==> config.mk <==
export PLATFORM = asap7
export DESIGN_NAME = fifo_param
export DESIGN_NICKNAME = d
export VERILOG_FILES = /design/src/rtl/fifo_pkg.sv /design/src/rtl/fifo_mem.sv /design/src/rtl/fifo_param.sv
export SDC_FILE = /design/constraint.sdc
export NUM_CORES = 1
export LEC_CHECK = 0
export BUFFER_PORTS_ARGS = -buffer_cell BUFx2_ASAP7_75t_R
export CAP_MARGIN = 20
export CORE_ASPECT_RATIO = 0.9
export CORE_MARGIN = 1.2
export CORE_UTILIZATION = 40
export CORNER = TC
export DETAILED_ROUTE_END_ITERATION = 16
export PLACE_DENSITY = 0.56
export SYNTH_ARGS = -nofsm -noshare
export SYNTH_HDL_FRONTEND = slang
export SYNTH_SLANG_ARGS = --single-unit
==> constraint.sdc <==
# times in ps, capacitances in fF
create_clock -name clk -period 720 [get_ports clk]
set_input_delay 144 -clock clk [delete_from_list [all_inputs] [get_ports clk]]
set_output_delay 144 -clock clk [all_outputs]
set_load 3 [all_outputs]
==> src/rtl/fifo_pkg.sv <==
// rtl/fifo_pkg.sv - shared types and helpers for the parametrised FIFO
package fifo_pkg;

  // Pointer width: address bits plus one wrap bit.
  function automatic int ptr_width(input int depth);
    return $clog2(depth) + 1;
  endfunction

  // Flag bundle for reuse by monitors and assertions.
  typedef struct packed {
    logic empty;
    logic full;
    logic almost_empty;
    logic almost_full;
    logic overflow;
    logic underflow;
  } fifo_status_t;

endpackage

==> src/rtl/fifo_mem.sv <==
// rtl/fifo_mem.sv - simple dual-port RAM, synchronous write, asynchronous read
module fifo_mem #(
  parameter int DATA_WIDTH = 5,
  parameter int DEPTH      = 32,
  parameter int AW         = $clog2(DEPTH)
) (
  input  logic                  clk,
  input  logic                  we_i,
  input  logic [AW-1:0]         waddr_i,
  input  logic [DATA_WIDTH-1:0] wdata_i,
  input  logic [AW-1:0]         raddr_i,
  output logic [DATA_WIDTH-1:0] rdata_o
);

  logic [DATA_WIDTH-1:0] mem_q [DEPTH];

  // Storage is never reset; contents are only meaningful between the pointers.
  always_ff @(posedge clk) begin
    if (we_i) mem_q[waddr_i] <= wdata_i;
  end

  assign rdata_o = mem_q[raddr_i];

endmodule

==> src/rtl/fifo_param.sv <==
// rtl/fifo_param.sv - parametrised single-clock FIFO with flags, error pulses and optional FWFT
module fifo_param
  import fifo_pkg::*;
#(
  parameter int DATA_WIDTH = 5,
  parameter int DEPTH      = 32,
  parameter int AF_THRESH  = DEPTH - 2,
  parameter int AE_THRESH  = 2,
  parameter bit FWFT       = 1'b0
) (
  input  logic                       clk,
  input  logic                       rst_n,
  input  logic [DATA_WIDTH-1:0]      data_in,
  input  logic                       wr_en,
  input  logic                       rd_en,
  output logic [DATA_WIDTH-1:0]      data_out,
  output logic                       rd_valid,
  output logic                       empty,
  output logic                       full,
  output logic                       almost_empty,
  output logic                       almost_full,
  output logic [$clog2(DEPTH):0]     count,
  output logic                       overflow,
  output logic                       underflow
);

  localparam int PW = ptr_width(DEPTH);
  localparam int AW = PW - 1;
  localparam logic [PW-1:0] DEPTH_C = PW'(DEPTH);
  localparam logic [PW-1:0] AF_C    = PW'(AF_THRESH);
  localparam logic [PW-1:0] AE_C    = PW'(AE_THRESH);

  if (DEPTH < 2 || (DEPTH & (DEPTH - 1)) != 0) begin : g_bad_depth
    $error("fifo_param: DEPTH must be a power of 2 and >= 2");
  end

  logic [PW-1:0] wr_ptr_q, wr_ptr_d;
  logic [PW-1:0] rd_ptr_q, rd_ptr_d;
  logic          overflow_q, underflow_q;
  logic [PW-1:0] count_w;
  logic          rd_accept, wr_accept;
  logic [DATA_WIDTH-1:0] mem_rdata;
  fifo_status_t  status;

  // Count and flags come only from registered pointers and error registers.
  assign count_w = wr_ptr_q - rd_ptr_q;
  assign status  = '{
    empty:        (count_w == '0),
    full:         (count_w == DEPTH_C),
    almost_empty: (count_w <= AE_C),
    almost_full:  (count_w >= AF_C),
    overflow:     overflow_q,
    underflow:    underflow_q
  };

  assign empty        = status.empty;
  assign full         = status.full;
  assign almost_empty = status.almost_empty;
  assign almost_full  = status.almost_full;
  assign overflow     = status.overflow;
  assign underflow    = status.underflow;
  assign count        = count_w;

  // A full FIFO still takes a write when a read frees the slot in the same cycle.
  assign rd_accept = rd_en && !status.empty;
  assign wr_accept = wr_en && (!status.full || rd_accept);

  fifo_mem #(
    .DATA_WIDTH (DATA_WIDTH),
    .DEPTH      (DEPTH),
    .AW         (AW)
  ) u_mem (
    .clk     (clk),
    .we_i    (wr_accept && rst_n),
    .waddr_i (wr_ptr_q[AW-1:0]),
    .wdata_i (data_in),
    .raddr_i (rd_ptr_q[AW-1:0]),
    .rdata_o (mem_rdata)
  );

  // Next pointer values: advance only on accepted requests.
  always_comb begin
    wr_ptr_d = wr_ptr_q;
    rd_ptr_d = rd_ptr_q;
    if (wr_accept) wr_ptr_d = wr_ptr_q + PW'(1);
    if (rd_accept) rd_ptr_d = rd_ptr_q + PW'(1);
  end

  // Pointer and error-pulse registers; reset discards all contents.
  always_ff @(posedge clk) begin
    if (!rst_n) begin
      wr_ptr_q    <= '0;
      rd_ptr_q    <= '0;
      overflow_q  <= 1'b0;
      underflow_q <= 1'b0;
    end else begin
      wr_ptr_q    <= wr_ptr_d;
      rd_ptr_q    <= rd_ptr_d;
      overflow_q  <= wr_en && !wr_accept;
      underflow_q <= rd_en && !rd_accept;
    end
  end

  if (FWFT) begin : g_fwft
    // Head word is presented straight from the RAM at the registered read pointer.
    assign data_out = mem_rdata;
    assign rd_valid = !status.empty;
  end else begin : g_std
    logic [DATA_WIDTH-1:0] data_out_q;
    logic                  rd_valid_q;

    // Registered read: capture the head word on an accepted read, hold otherwise.
    always_ff @(posedge clk) begin
      if (!rst_n) begin
        data_out_q <= '0;
        rd_valid_q <= 1'b0;
      end else begin
        rd_valid_q <= rd_accept;
        if (rd_accept) data_out_q <= mem_rdata;
      end
    end

    assign data_out = data_out_q;
    assign rd_valid = rd_valid_q;
  end

endmodule

==> out/qor.csv, run 1 <==
metric;value;unit
rr_worst_depth;9;
grt_max_degree;120;
hold_end;u_mem.mem_q[30][2];
reg2reg_setup_slack;135;ps
syn_to_final_growth;3.93;%
cts_max_level;4;
die_area;434;sq um
syn_area_per_cell;0.121;sq um
ys_seq_area_share;38.6;%
synth_top_area_share;38.6;%
critPathArrivalTime;464;ps
yosys-top-cells-area;DFFHQNx1, NAND2x1, AO21x1;
overflow;0;
setup_slack;112;ps
ys_seq_elements;180;
yosysTopAreaCell;DFFHQNx1;
cts_buffer_depth;2;
clkLatencyLatePin;88;ps
hold-path-cell-count;2;
drv_cap;0;
fmax;1650;MHz
start_util;40.7;%
drc;0;
cp_slowest_cell;DFFHQNx3;
crit_family;compound AO/OA/AOI/OAI gates;
grt_pass1_vias;7952;
clkSlewWorstSetupHoldPaths;18;ps
grt_pass1_wl;4550;microns
initialDrtViolationCount;306;
drv_slew;0;
synth-main-ff-cell;DFFHQNx1;
r2r_end;u_mem.mem_q[2][2];
cts_buffers;17;
cp-start-kind;register;
cp_common_cell;OA31x2;
track_usage;8.50;%
layout_min_cycle_time;608;ps
tns;0;ps
cts_tree;built;
totalWireLength;3070;microns
drt_first_pass_iters;4;
fin_total_pwr;968;uW
wl_m4;210;microns
cp-end-kind;primary output;
final_core_util;42.3;%
worstHoldStart;u_mem.mem_q[30][2];
via_per_inst;7.69;
syn-num-nets;1128;
die-width;21.8;microns
vias;9393;
critPathKind;register to primary output;
gp_congestion;0.563;
synth_common_cells;DFFHQNx1, NAND2x1, INVx1, AO21x1, OA21x2;
critical_path.max_stage_delay;77;ps
fin_crit_sh;84.4;%
syn_area;136;sq um
detail-route-antenna-nets;0;
dp_hpwl;1960;microns
crit_buf_inv;3;
worstPathMaxFanout;46;
cp_data_required_time;576;ps
diodes;0;
place_ws;140;ps
m2_length;1430;microns
core;334;sq um
finalHoldViolCount;0;
finClkSkew;7.08;ps
ctsHoldBuffers;0;
die_y;19.9;microns
m3_wirelength;1380;microns
nNetsFinal;1091;
layout-drive-gt1-share;28.2;%
status;finished clean;
yosysUniqueCellTypes;39;
cts_root_buffer;BUFx4;
worstHoldPathType;register to register;
port_buffers;26;
async_reset_ff_share;0;%
finalSetupViolCount;0;
avgRoutedWirePerCell;2.52;microns
irDropWorstVdd;1990;uV
yosysMostFrequentCell;DFFHQNx1;
rsz0062_at_grt;no;
r2r_start;rd_ptr_q[0];
cts_sinks;180;
postCtsSetupBuffers;0;
tightest_slew;213;ps
p_leak;0.135;uW
slew_headroom;33.6;%
row_count;64;
cts_resized;0;
num-fill-cells;1662;
power_density;6860;nW/um^2
synth_cells;1118;
io_pins;27;
ys_warn_count;1;
path_cells;INVx2 -> BUFx3 -> OA211x2 -> OA31x2 -> OA31x2 -> AND3x1 -> AND4x1 -> BUFx2;
[power by group]
group / switching, uW / total [uW] / internal, uW
Sequential: 16.9 / 355 / 338
Combinational: 179 / 335 / 156
Clock: 117 / 278 / 161
[logic make-up after synthesis]
family	after synthesis	share of synthesized area (%)
AND/OR/NAND/NOR	372	24.6
AO/OA/AOI/OAI	324	25.3
flip-flops	180	38.6
adder cells (fa/ha/maj)	3	0.344
XOR/XNOR	10	1.20
buffers and inverters	229	9.82
[worst max-delay path by stage]
stage | slack [ps] | endpoint | cells past startpoint | start
6_report | 112 | full | 8 | rd_ptr_q[0]
5_1_grt | 91 | full | 8 | rd_ptr_q[0]
4_1_cts | 105 | full | 8 | rd_ptr_q[0]
3_5_place_dp | 140 | u_mem.mem_q[2][1] | 9 | rd_ptr_q[0]
3_3_place_gp | 142 | u_mem.mem_q[2][0] | 9 | rd_ptr_q[0]
2_1_floorplan | 191 | empty | 11 | rd_ptr_q[0]
[cell type report]
class | instances | area [sq um] | area share, %
tap | 128 | 3.73 | 2.64
sequential | 180 | 52.5 | 37.2
inverter | 137 | 6.11 | 4.33
timing repair buffer | 36 | 2.83 | 2.00
clock buffer | 25 | 5.39 | 3.82
multi-input combinational | 709 | 70.0 | 49.6
clock inverter | 6 | 0.583 | 0.413
[layer usage]
layer	part of all wire, %	GRT usage (%)	up-vias
M1	-	-	3676
M2	47	22.2	5256
M3	45	15.6	413
M4	6.8	2.37	48
M5	1.5	1.31	0
M6	0	0	0
M7	0	0	-
[layout by cell type, fill, tap and decap left out, types with 5 or more instances in the layout]
master	n
DFFHQNx1	179
NAND2x1	135
INVx1	131
AO21x1	125
OA21x2	89
AND3x1	79
AND2x2	57
OA211x2	46
OR3x1	44
BUFx2	27
AND4x1	21
BUFx10	18
AO21x2	17
NOR2x1	15
AO221x1	11
AOI221x1	10
BUFx3	9
NAND2x2	7
XNOR2x2	6
AOI22x1	6
OR2x2	6
INVx2	5
OR4x1	5
AO32x1	5
[sequential cells by signal, indices dropped and copies added (netlist names)]
signal / count
wr_ptr_q: 6
u_mem.mem_q: 160
data_out: 5
underflow: 1
rd_valid: 1
overflow: 1
rd_ptr_q: 6
[stage by stage]
stage / hold WS (ps) / instance area [sq um] / std cells
CTS: 65.3 / 141 / 1221
global placement: 64.7 / 135 / 1190
finish: 64.8 / 141 / 1221
global route: 66.5 / 141 / 1221
floorplan: 63.6 / 136 / 1118
detailed placement: 64.7 / 135 / 1190
[worst reg2reg max path: cells and delay by family (launching register included)]
family	cells	stage delay [ps]
xor+xnor	1	30
simple gates	2	155
compound gates	4	234
flops	1	77
buf+inv	2	74
No activity file was read; power rests on OpenSTA's default activity.
==> inputs of run 2 (changes only) <==
==> constraint.sdc (replaced) <==
# times in ps, capacitances in fF
create_clock -name clk -period 585 [get_ports clk]
set_input_delay 117 -clock clk [delete_from_list [all_inputs] [get_ports clk]]
set_output_delay 117 -clock clk [all_outputs]
set_load 3 [all_outputs]
==> out/qor.csv, run 2 (same netlist as run 1, synthesis figures left out) <==
metric;value;unit;change
cp-end-kind;primary output;;unchanged
irDropWorstVdd;2110;uV;was 1990 uV
die-width;21.8;microns;unchanged
cts_buffer_depth;2;;unchanged
m3_wirelength;1430;microns;was 1380 microns
mostFrequentLayoutCell;DFFHQNx1;;unchanged
place_area;136;sq um;was 135 sq um
totalWireLength;3070;microns;about the same
drv_slew;0;;unchanged
cts_sinks;180;;unchanged
postCtsSetupBuffers;0;;unchanged
drt_first_pass_iters;4;;unchanged
largest_reg_flops;160;;unchanged
detail-route-antenna-nets;0;;unchanged
crit_buf_inv;3;;unchanged
cp_common_cell;OA31x2;;unchanged
grt_pass1_vias;7981;;was 7,952
finalSetupViolCount;0;;unchanged
layout_min_cycle_time;562;ps;
m2_length;1400;microns;was 1430 microns
cts_root_buffer;BUFx4;;unchanged
fin_crit_sh;96.0;%;
p_leak;0.136;uW;was 0.135 uW
critPathArrivalTime;445;ps;was 464 ps
finClkSkew;8.66;ps;was 7.08 ps
tns;0;ps;unchanged
clkLatencyLatePin;89;ps;was 88 ps
num-fill-cells;1668;;was 1,662
cp_data_required_time;468;ps;was 576 ps
highest-signal-layer;M5;;unchanged
die_y;19.9;microns;unchanged
core;334;sq um;unchanged
clkSlewWorstSetupHoldPaths;19;ps;was 18 ps
grt_pass1_wl;4590;microns;was 4550 microns
dp_hpwl;1960;microns;about the same
syn_to_final_growth;4.47;%;was 3.93%
cts_buffers;17;;unchanged
drv_cap;0;;unchanged
cts_tree;built;;unchanged
fin_cells;1227;;was 1,221
gp_congestion;0.563;;about the same
vias;9363;;was 9,393
status;finished clean;;unchanged
finalHoldViolCount;0;;unchanged
largestRegisters;u_mem.mem_q: 160 flops, rd_ptr_q: 6 flops, wr_ptr_q: 6 flops;;unchanged
layout-drive-gt1-share;28.6;%;was 28.2%
wl_m4;203;microns;was 210 microns
fmax;1780;MHz;
cp_slowest_cell;DFFHQNx3;;unchanged
avgRoutedWirePerCell;2.50;microns;was 2.52 microns
crit_family;compound AO/OA/AOI/OAI gates;;unchanged
final_cell_mix;DFFHQNx1, NAND2x1, INVx1, AO21x1, OA21x2;;unchanged
path_cells;INVx2 -> BUFx4 -> OA211x2 -> OA31x2 -> OA31x2 -> AND3x1 -> AND4x1 -> BUFx2;;was INVx2 -> BUFx3 -> OA211x2 -> OA31x2 -> OA31x2 -> AND3x1 -> AND4x1 -> BUFx2
track_usage;8.53;%;was 8.50%
via_per_inst;7.63;;was 7.69
critical_path.max_stage_delay;74;ps;was 77 ps
port_buffers;26;;unchanged
top_register;u_mem.mem_q;;unchanged
rsz0062_at_grt;no;;unchanged
overflow;0;;unchanged
worstHoldPathType;input port to register;;was register to register
final_core_util;42.5;%;was 42.3%
initialDrtViolationCount;281;;was 306
worstPathMaxFanout;46;;unchanged
cts_max_level;4;;unchanged
slew_headroom;26.2;%;was 33.6%
cp-start-kind;register;;unchanged
start_util;40.7;%;unchanged
final_area;142;sq um;was 141 sq um
io_pins;27;;unchanged
place_inst;1195;;was 1,190
drc;0;;unchanged
power_density;8300;nW/um^2;was 6860 nW/um^2
grt_max_degree;121;;was 120
tightest_slew;236;ps;was 213 ps
row_count;64;;unchanged
diodes;0;;unchanged
critPathKind;register to primary output;;unchanged
nNetsFinal;1096;;was 1,091
die_area;434;sq um;unchanged
[run 2: cell types whose count changed in the layout (fill, tap and decap cells not counted), sizes merged]
cell     delta
INV         +3
CKINVDC     +3
[run 2: routing by layer]
| layer | track usage [%] | up-vias |
|---|---|---|
| M3 | 16.3 | 401 |
| M4 | 1.95 | 39 |
| M1 | - | 3688 |
| M7 | 0 | - |
| M2 | 21.9 | 5235 |
| M5 | 1.28 | 0 |
| M6 | 0 | 0 |
[run 2: final timing paths]
kind	to	slack, ps	start	cells after the start
setup / recovery	full	23	rd_ptr_q[0]	8
hold / removal	underflow	50	rd_en	2
setup reg to reg	u_mem.mem_q[2][1]	33	rd_ptr_q[0]	9
hold reg to reg	u_mem.mem_q[6][0]	65	u_mem.mem_q[6][0]	2
[run 2: cell type report]
| cell class | instances | area [sq um] | area share [%] |
|---|---|---|---|
| clock inverter | 12 | 1.90 | 1.34 |
| multi-input combinational | 709 | 70.0 | 49.3 |
| timing repair buffer | 41 | 3.28 | 2.31 |
| sequential | 180 | 52.5 | 37.0 |
| tap | 128 | 3.73 | 2.63 |
| clock buffer | 20 | 4.36 | 3.07 |
| inverter | 137 | 6.11 | 4.31 |
[run 2: worst register-to-register path, delay by kind of cell (launching register included)]
| family | cells | stage delay (ps) |
|---|---|---|
| AND/OR/NAND/NOR | 2 | 146 |
| XOR/XNOR | 1 | 30 |
| AO/OA/AOI/OAI | 4 | 218 |
| flip-flops | 1 | 74 |
| buffers and inverters | 2 | 68 |
[run 2: power by group]
part | internal [uW] | switching (uW) | total (uW)
combinational | 194 | 223 | 417
clock | 170 | 157 | 327
sequential | 415 | 18.9 | 434
[run 2: stage by stage]
| step | total power (uW) | hold slack [ps] | worst slack [ps] |
|---|---|---|---|
| 2_1_floorplan | 811 | 63.6 | 83.2 |
| 3_3_place_gp | 863 | 64.8 | 28.6 |
| 3_5_place_dp | 864 | 64.8 | 26.3 |
| 4_1_cts | 1180 | 47.5 | 10.2 |
| 5_1_grt | 1210 | 45.8 | 5.39 |
| 6_report | 1180 | 49.9 | 23.1 |
[run 2: what timing repair did]
action                                  in CTS  in global routing
endpoints found under the setup margin       0                  2
hold buffers                                 0                  0
resized for setup                            0                  1
